--- src/rtl/nd_base_counter_if.sv ---
// nd_base_counter_if: control inputs and count outputs of one nd_base_counter instance
interface nd_base_counter_if #(
    parameter int N = 4,
    parameter int B = 10
);
    localparam int W = (B <= 2) ? 1 : $clog2(B);
    logic           m_ei;
    logic           m_up;
    logic           m_load;
    logic [N*W-1:0] m_d;
    logic           eu;
    logic [N*W-1:0] q;
    modport master (output m_ei, m_up, m_load, m_d, input eu, q);
    modport slave  (input m_ei, m_up, m_load, m_d, output eu, q);
endinterface

--- src/rtl/nd_base_counter.sv ---
// nd_base_counter: N-digit base-B up/down counter with load and eu/m_ei cascading.
// Define ND_BASE_COUNTER_SAT_EN to saturate at terminal count instead of wrapping.
module nd_base_counter #(
    parameter int N = 4,
    parameter int B = 10
) (
    input  logic              m_clock,
    input  logic              m_reset,
    nd_base_counter_if.slave  bus
);
    localparam int W = (B <= 2) ? 1 : $clog2(B);
    localparam logic [W-1:0] MAX = W'(B - 1);
    logic [N-1:0][W-1:0] q_q, q_d;
    logic [N:0]          en;
    // en[i] enables digit i; en[N] means the whole counter is at terminal count and enabled
    always_comb begin
        en[0] = bus.m_ei;
        for (int i = 0; i < N; i++) begin
            en[i+1] = en[i] & (bus.m_up ? q_q[i] == MAX : q_q[i] == '0);
            q_d[i] = !en[i] ? q_q[i] :
                     bus.m_up ? (q_q[i] == MAX ? '0 : q_q[i] + 1'b1) :
                                (q_q[i] == '0 ? MAX : q_q[i] - 1'b1);
        end
`ifdef ND_BASE_COUNTER_SAT_EN
        if (en[N]) q_d = q_q;
`endif
        if (bus.m_load)
            for (int i = 0; i < N; i++)
                q_d[i] = (32'(bus.m_d[i*W +: W]) >= B) ? MAX : bus.m_d[i*W +: W];
    end
    always_ff @(posedge m_clock)
        if (m_reset) q_q <= '0;
        else q_q <= q_d;
    assign bus.eu = en[N] & ~bus.m_load;
    assign bus.q  = q_q;
endmodule
--- src/flat_wrapper.sv ---
// flat-port wrapper written by rule: the top's interface ports become plain ports
module nd_base_counter_flat 
#(
    parameter int N = 4,
    parameter int B = 10
)
  (m_clock, m_reset, bus_m_ei, bus_m_up, bus_m_load, bus_m_d, bus_eu, bus_q);
  nd_base_counter_if #(.N(N), .B(B)) bus_i ();
  input  logic m_clock;
  input  logic m_reset;
  input wire logic [$bits(bus_i.m_ei)-1:0] bus_m_ei;
  input wire logic [$bits(bus_i.m_up)-1:0] bus_m_up;
  input wire logic [$bits(bus_i.m_load)-1:0] bus_m_load;
  input wire logic [$bits(bus_i.m_d)-1:0] bus_m_d;
  output wire logic [$bits(bus_i.eu)-1:0] bus_eu;
  output wire logic [$bits(bus_i.q)-1:0] bus_q;
  assign bus_i.m_ei = bus_m_ei;
  assign bus_i.m_up = bus_m_up;
  assign bus_i.m_load = bus_m_load;
  assign bus_i.m_d = bus_m_d;
  assign bus_eu = bus_i.eu;
  assign bus_q = bus_i.q;
  nd_base_counter #(.N(N), .B(B)) u_core (.m_clock(m_clock), .m_reset(m_reset), .bus(bus_i));
endmodule
--- config.mk ---
export PLATFORM = asap7
export DESIGN_NAME = nd_base_counter_flat
export DESIGN_NICKNAME = d
export VERILOG_FILES = /design/src/rtl/nd_base_counter_if.sv /design/src/rtl/nd_base_counter.sv /design/src/flat_wrapper.sv
export SDC_FILE = /design/constraint.sdc
export NUM_CORES = 1
export LEC_CHECK = 0
export ABC_CLOCK_PERIOD_IN_PS = 286
export BUFFER_PORTS_ARGS = -buffer_cell BUFx2_ASAP7_75t_R
export CAP_MARGIN = 20
export CORE_AREA = 1.2 1.2 8.8 9
export CORNER = BC
export CTS_CLUSTER_SIZE = 40
export DETAILED_ROUTE_END_ITERATION = 8
export DIE_AREA = 0 0 10 10.2
export PLACE_DENSITY_LB_ADDON = 0.15
export SETUP_SLACK_MARGIN = 2.0
export SYNTH_ARGS = -nofsm -noshare
export SYNTH_HDL_FRONTEND = slang
export SYNTH_SLANG_ARGS = --single-unit
--- constraint.sdc ---
# times in ps, capacitances in fF
create_clock -name m_clock -period 286 [get_ports m_clock]
set_input_delay 14.3 -clock m_clock [delete_from_list [all_inputs] [get_ports m_clock]]
set_output_delay 14.3 -clock m_clock [all_outputs]
set_load 0.5 [all_outputs]
# Word level (Yosys, flattened, before mapping)
# Cells that the tools add are included.
[classes] addsub=8 n_lt_le_gt_ge=4 n_eq_ne=4 mux=25 bitwise=6 n_reduce_logical=8
[op_table] cell="$mux W4" count=20
[op_table] cell="$add A4 B1 Y4 const B" count=4
[op_table] cell="$eq A4 B4 Y1 const B" count=4
[op_table] cell="$ge A4 B4 Y1 const B" count=4
[op_table] cell="$logic_not A4 Y1" count=4
[op_table] cell="$mux W16" count=1
[op_table] cell="$sub A4 B1 Y4 const B" count=4
[op_table] cell="$reduce_bool A2 Y1" count=4
[op_table] cell="$and A1 B1 Y1" count=5
[op_table] cell="$mux W1" count=4
[op_table] cell="$not A1 Y1" count=1
[word_totals] ff_bits=16 input_bits=21 out_inout_bits=17 word_cells=59

# Longest topological paths before layout
# Gate-level depths: netlist (run 1).
[depth] depth_word=7 depth_mapped=9 mapped_depth_nobuf=6

# Worst setup path after synthesis (run 1)
# Ideal clock, no wire load.
[synth_path] path_type="register -> register" startpoint="register u_core.q_q, in the netlist u_core.bus.q[3]" endpoint="register u_core.q_q, in the netlist u_core.bus.q[13]" setup_ps=15.2 t_arrival_ps=167.4 t_required_ps=270.8 slack_ps=103.4 stages_incl_launch_ff=7 path_buffers=0 period_less_slack_ps=182.6 path_cell_list="DFFHQNx1 INVx2 AND3x2 OAI21x1 OA31x2 AO221x1 AND3x2"
[synth_via] elab_chain_len=6 elab_cells_between_ends=7 cone_classes="1 x eq/ne; 1 x mux; 3 x bitwise; 2 x reduce/logical"
[synth_lines] element="from (decl)" line="nd_base_counter.sv:13" rtl="logic [N-1:0][W-1:0] q_q, q_d;"
[synth_lines] element="from (signal assigned)" line="nd_base_counter.sv:33" rtl="else q_q <= q_d;"
[synth_lines] element="$eq A4 B4 Y1 or $logic_not A4 Y1 (tied branches)" line="nd_base_counter.sv:19" rtl="en[i+1] = en[i] & (bus.m_up ? q_q[i] == MAX : q_q[i] == '0);"
[synth_lines] element="$mux W1 (*)" line="nd_base_counter.sv:19"
[synth_lines] element="$and A1 B1 Y1 (*) (3 in series)" line="nd_base_counter.sv:19"
[synth_lines] element="$reduce_bool A2 Y1 (no line) (*)"
# Mark *: on every way between the ends. The rest lies on a longest branch, timed or not.
# A chain may end at the register's enable or synchronous reset.

# Worst setup path after layout (run 1)
[layout_path] startpoint="register u_core.q_q, in the netlist u_core.bus.q[8]" endpoint="output bus_eu"
[layout_via] elab_chain_len=5 elab_cells_between_ends=6 cone_classes="1 x eq/ne; 1 x mux; 3 x bitwise; 1 x reduce/logical"
[layout_lines] element="$eq A4 B4 Y1 or $logic_not A4 Y1 (tied branches)" line="nd_base_counter.sv:19"
[layout_lines] element="$mux W1 (*)" line="nd_base_counter.sv:19"
[layout_lines] element="$and A1 B1 Y1 (*) (2 in series)" line="nd_base_counter.sv:19"
[layout_lines] element="$and A1 B1 Y1 (*)" line="nd_base_counter.sv:34" rtl="assign bus.eu = en[N] & ~bus.m_load;"
[layout_lines] element="to (decl)" line="flat_wrapper.sv:15" rtl="output wire logic [$bits(bus_i.eu)-1:0] bus_eu;"
# Marked as above.

==> results of run 1 <==
worst max-delay path: stages, from the launching register on:
cell and delay, ps:
DFFHQNx1 63, INVx2 19, OR3x1 23, AO21x1 20, AOI211x1 11, AND2x2 17, BUFx2 12
power groups by stage:
| stage | clock network, mW | logic [mW] | registers [mW] |
|---|---|---|---|
| after detailed placement | 0 | 0.117 | 0.115 |
| after floorplan | 0 | 0.116 | 0.100 |
| final | 0.0425 | 0.118 | 0.112 |
| after global routing | 0.0454 | 0.124 | 0.113 |
| after global placement | 0 | 0.118 | 0.115 |
| after CTS | 0.0444 | 0.118 | 0.111 |
what timing repair did:
action | in CTS | in global routing
hold endpoints to repair | 5 | 0
endpoints found under the setup margin | 0 | 0
hold buffers | 1 | 0
logic make-up (layout without fill, tap and decap cells):
group | count (synthesis) | count (layout) | share of synthesized area
simple gates | 83 | 83 | 0.305
compound gates | 76 | 76 | 0.344
buf+inv | 41 | 62 | 0.124
flops | 16 | 16 | 0.189
xor+xnor | 6 | 6 | 0.0389
routing by layer:
layer / track usage / part of all wire / up-vias / routed length [um]
M5: 0.0144 / 0.036 / 0 / 20
M6: 0 / 0 / 0 / 0
M7: 0 / 0 / - / 0
M4: 0.0175 / 0.068 / 21 / 38
M1: - / - / 842 / -
M2: 0.157 / 0.41 / 1168 / 228
M3: 0.139 / 0.49 / 113 / 275
stage by stage:
step           worst slack, ps  utilization  total power [mW]
2_1_floorplan              103            -             0.217
3_3_place_gp              84.0        0.479             0.232
3_5_place_dp              82.4        0.479             0.232
4_1_cts                   72.5        0.484             0.274
5_1_grt                   65.3        0.484             0.282
6_report                  72.7        0.484             0.272
cells in the mapped netlist (all sizes together):
cell / instances / share of area
AO22: 1 / 0.0053
OA22: 1 / 0.0059
XNOR2: 3 / 0.019
OR3: 25 / 0.088
XOR2: 3 / 0.019
AND4: 10 / 0.041
NAND2: 17 / 0.060
AOI211: 1 / 0.0071
AO221: 4 / 0.024
AOI221: 1 / 0.0082
OA21: 16 / 0.066
AND3: 5 / 0.019
BUF: 22 / 0.083
AOI21: 6 / 0.028
AO21: 19 / 0.067
OR2: 8 / 0.028
OR4: 6 / 0.025
OAI21: 7 / 0.033
DFFHQN: 16 / 0.19
AO32: 4 / 0.019
INV: 19 / 0.041
OA31: 1 / 0.0088
NOR2: 9 / 0.032
OA211: 14 / 0.066
AND2: 3 / 0.011
OAI22: 1 / 0.0059
placed cells by master, fill, tap and decap left out:
master,netlist,final
BUFx2,13,41
OR3x1,25,25
AO21x1,19,19
NAND2x1,17,17
OA21x2,16,16
DFFHQNx1,16,16
OA211x2,14,14
INVx1,11,11
AND4x1,10,10
NOR2x1,9,9
OR2x2,8,8
OAI21x1,7,7
INVx2,6,6
OR4x1,6,6
AOI21x1,6,6
AO32x1,4,4
AO221x1,4,4
AND3x2,3,3
AND2x2,3,3
XOR2x2,3,3
XNOR2x2,3,3
AND3x1,2,2
BUFx3,5,2
INVx3,1,1
INVx5,1,1
AOI211x1,1,1
OAI22x1,1,1
OA31x2,1,1
AO22x1,1,1
OA22x2,1,1
AOI221x1,1,1
area by class of cell:
cell class | instances | share of cell area
Inverter | 19 | 0.0366
Clock buffer | 3 | 0.00796
Multi-Input combinational cell | 165 | 0.619
Sequential cell | 16 | 0.170
Tap cell | 56 | 0.0594
Timing Repair Buffer | 40 | 0.107
worst paths after layout:
path | end | start | slack [ps] | cells after the start
worst min-delay path | u_core.bus.q[14] | bus_m_d[14] | 0.7 | 3
worst min register to register | u_core.bus.q[3] | u_core.bus.q[3] | 61 | 2
worst max-delay path | bus_eu | u_core.bus.q[8] | 73 | 6
worst max register to register | u_core.bus.q[13] | u_core.bus.q[0] | 83 | 6
==> out/qor.yml, run 1 <==
outcome:
  status: "finished, final reports clean"
placement:
  dp_cells: 295
  routabilityCongestion: 0.544
  dpl-instance-area_um2: 27.2
  port_buffers: 37
  dp_hpwl_um: 411
power:
  combinationalPowerShare: 0.433
  p_sw_frac: 0.370
  powerDensity_nw_per_um2: 9900
  p_int_mw: 0.171
  p_seq_frac: 0.411
  pwr-share-clk: 0.156
  ir_worst_vdd_uv: 2110
  p_leak_nw: 17.2
  power.switching_mw: 0.101
floorplan:
  io_pins: 38
  fp.dieH_um: 10.2
  core-area_um2: 56.7
  start_util: 0.436
  die_x_um: 10
  die-area_um2: 102
  num_rows: 28
cts:
  cts_buffers: 3
  cts.repair.resized: 0
  clock_latency_ps: 33
  cts_tree: "built"
  clkTransAtPathRegs_ps: 22
  htreeDepth: 1
  postCtsSetupRepairBufs: 0
  cts.sink_count: 16
  clockBufferDepth: 2
  root_buffer: "BUFx2"
timing:
  drv_slew: 0
  rsz0062_at_grt: "false"
  period_share: 0.746
  skew_ps: 2.27
  relSlewSlack: 0.751
  hold_ws_ps: 0.666
  worst_pin_slew_ps: 79.7
  period_needed_ps: 213
  finalHoldViolCount: 0
  final-setup-viol-count: 0
  fmax_ghz: 4.69
  fin_setup_tns_ps: 0
detailed_routing:
  drt_wl_total_um: 562
  ant_nets: 0
  wl_per_cell_um: 1.88
  drt_iter0_markers: 28
  drcViolationCount: 0
  first_pass_iters: 4
  via_per_inst: 7.17
  vias: 2144
worst_setup_path:
  end_kind: "output pin"
  critPathMaxFanout: 9
  crit_required_ps: 272
  path_class: "reg2out"
  startpoint_type: "flip-flop"
  cp.arrival_ps: 199
yosys:
  syn_nets: 243
  yosysSeqAreaShare: 0.189
  syn_inst: 222
  avgSynthCellArea_um2: 0.111
  netlist-cell-type-count: 34
  syn-cell-area_um2: 24.7
  ys_warn_count: 1
  ys_ff_latch: 16
layout:
  regArea_um2: 4.67
  stdcell_count: 299
  design_area_um2: 27.5
  syn_to_final_growth_pct: 11.1
  nets: 266
  multiInputGateArea_um2: 17.0
  largest_reg_flops: 16
  fillers: 346
  drive_gt1_frac: 0.424
  antenna_cells: 0
global_route:
  grt_max_degree: 21
  grt_pass1_wl_um: 917
  overflow: 0
  grt_usage: 0.0684
  grt_pass1_vias: 2005
min_path:
  hold_class: "in2reg"
job:
  max_cap_violations: 0
Note: power is estimated with default switching activity, not from simulation.
==> run 2, diff against run 1 <==
ABC_AREA = 1   (was unset)
ABC_CLOCK_PERIOD_IN_PS = 210   (was 286)
clock period = 210 ps   (was 286 ps; I/O delays follow)
==> run 2 against run 1 <==
Power rose by 50%. Critical path depth rose by 1. Wire length fell by 12%. Worst setup slack got worse by 62 ps. Clock-buffer cell count rose by 1. Largest power group unchanged.
==> out/qor.yml, run 2 <==
global_route:
  grt_max_degree: 17
  grt_pass1_wl_um: 819
  grt_usage: 0.0622
  grt_pass1_vias: 1885
  overflow: 0
floorplan:
  core-area_um2: 56.7
  num_rows: 28
  fp.dieH_um: 10.2
  start_util: 0.444
  io_pins: 38
  die-area_um2: 102
  die_x_um: 10
detailed_routing:
  wl_per_cell_um: 1.52
  drt_iter0_markers: 19
  vias: 1956
  drt_wl_total_um: 494
  via_per_inst: 6.04
  ant_nets: 0
  drcViolationCount: 0
  first_pass_iters: 2
cts:
  cts_buffers: 3
  htreeDepth: 1
  clockBufferDepth: 2
  root_buffer: "BUFx2"
  clock_latency_ps: 33
  cts.sink_count: 16
  cts_tree: "built"
  clkTransAtPathRegs_ps: 24
worst_setup_path:
  r2r-start: "u_core.bus.q[5]"
  critPathMaxFanout: 5
  r2r_setup_slack_ps: 25
  startpoint_type: "flip-flop"
  cp.arrival_ps: 189
  path_class: "reg2out"
  r2r_cells: 7
  r2r-end: "u_core.bus.q[13]"
  crit_required_ps: 200
  end_kind: "output pin"
yosys:
  async_flop_share: 0
  synthFlopType: "DFFHQNx1"
  syn_nets: 249
  ys_warn_count: 1
  synth_area_leaders: "DFFHQNx1 19%, OAI21x1 12%, NOR2x1 9.4%"
  avgSynthCellArea_um2: 0.111
  yosysSeqAreaShare: 0.185
  ys_ff_latch: 16
  synth_common_cells: "27 x NOR2x1, 27 x OAI21x1, 26 x NAND2x1, 25 x INVx1, 17 x AOI21x1"
  netlist-cell-type-count: 33
  yosysTopAreaCellShare: 0.185
  yosysTopAreaCell: "DFFHQNx1"
  syn_inst: 228
  syn-cell-area_um2: 25.2
timing:
  final-setup-viol-count: 0
  fin_setup_tns_ps: 0
  period_needed_ps: 199
  fmax_ghz: 5.01
  drv_slew: 0
  relSlewSlack: 0.763
  rsz0062_at_grt: "false"
  layout_setup_ws_ps: 10.5
  worst_pin_slew_ps: 75.8
  finalHoldViolCount: 0
  skew_ps: 1.89
  period_share: 0.950
placement:
  dp_hpwl_um: 405
  routabilityCongestion: 0.542
  port_buffers: 37
  pre_cts_ws_ps: 19.7
  dp_cells: 315
power:
  ir_worst_vdd_uv: 3150
  powerDensity_nw_per_um2: 13600
  p_leak_nw: 17.3
layout:
  drive_gt1_frac: 0.377
  final_common_cell: "BUFx2"
  syn_to_final_growth_pct: 18.5
  stdcell_count: 324
  final_util: 0.526
  nets: 290
  layout_common_cells: "41 x BUFx2, 27 x OAI21x1, 27 x NOR2x1"
  largest_reg_flops: 16
  antenna_cells: 0
job:
  max_cap_violations: 0
min_path:
  hold_class: "in2reg"
  holdPathStages: 4
  hold_path_end: "u_core.bus.q[1]"
  hp-start: "bus_m_d[1]"
outcome:
  status: "finished, final reports clean"
==> run 2: worst max-delay path, cell delays in order, from the launching register on <==
cell and delay (ps):
DFFHQNx2 52, INVx4 12, NAND2x2 7, OAI21x1 20, NAND3x2 15, NOR2x2 12, AND4x1 22, BUFx2 13
==> run 2: final cells by class <==
class                           count  area (um2)
Multi-Input combinational cell    168        17.9
Inverter                           34        1.78
Timing Repair Buffer               46        3.47
Tap cell                           56        1.63
Sequential cell                    16        4.72
Fill cell                         377        26.9
Clock buffer                        4       0.335
==> run 2: worst max path at each step <==
stage | startpoint | slack [ps] | cells after the start | endpoint
floorplan | u_core.bus.q[7] | 30 | 8 | u_core.bus.q[12]
global placement | u_core.bus.q[7] | 22 | 8 | u_core.bus.q[12]
detailed placement | u_core.bus.q[7] | 20 | 8 | u_core.bus.q[13]
CTS | u_core.bus.q[7] | 4 | 7 | bus_eu
global route | u_core.bus.q[0] | 2 | 7 | bus_eu
finish | u_core.bus.q[0] | 11 | 7 | bus_eu
==> run 2: layer usage <==
layer | share of wire | routed length [um] | GRT usage
M2 | 0.40 | 198 | 0.134
M3 | 0.48 | 239 | 0.128
M4 | 0.073 | 36 | 0.0195
M5 | 0.038 | 19 | 0.0178
M6 | 0 | 0 | 0
M7 | 0 | 0 | 0
==> run 2: power breakdown <==
part / switching [mW] / total (mW) / leakage [nW] / internal (mW)
Combinational: 0.105 / 0.189 / 14.4 / 0.0837
Clock: 0.0419 / 0.0727 / 0.217 / 0.0309
Sequential: 0.0174 / 0.145 / 2.73 / 0.128
Total: 0.165 / 0.407 / 17.3 / 0.242
==> run 2: through the flow <==
stage               hold WS, ps  area, um2  power [mW]
floorplan                  25.4       25.2       0.303
global placement           30.8       29.1       0.335
detailed placement         30.8       29.1       0.335
CTS                        2.25       29.5       0.405
global route               2.42       29.9       0.422
finish                     2.52       29.9       0.407
==> run 2: kinds of logic after synthesis <==
logic type,after synthesis,synth area share
AO/OA/AOI/OAI,76,0.340
XOR/XNOR,7,0.0445
buffers and inverters,44,0.104
flip-flops,16,0.185
AND/OR/NAND/NOR,85,0.327
==> run 2: repair_timing <==
item / 4_1_cts / 5_1_grt
hold buffers: 1 / 0
resized for setup: 1 / 3
pin swaps: 0 / 1
endpoints found under the setup margin: 1 / 1
endpoints found under the hold margin: 4 / 0
setup buffers: 0 / 4
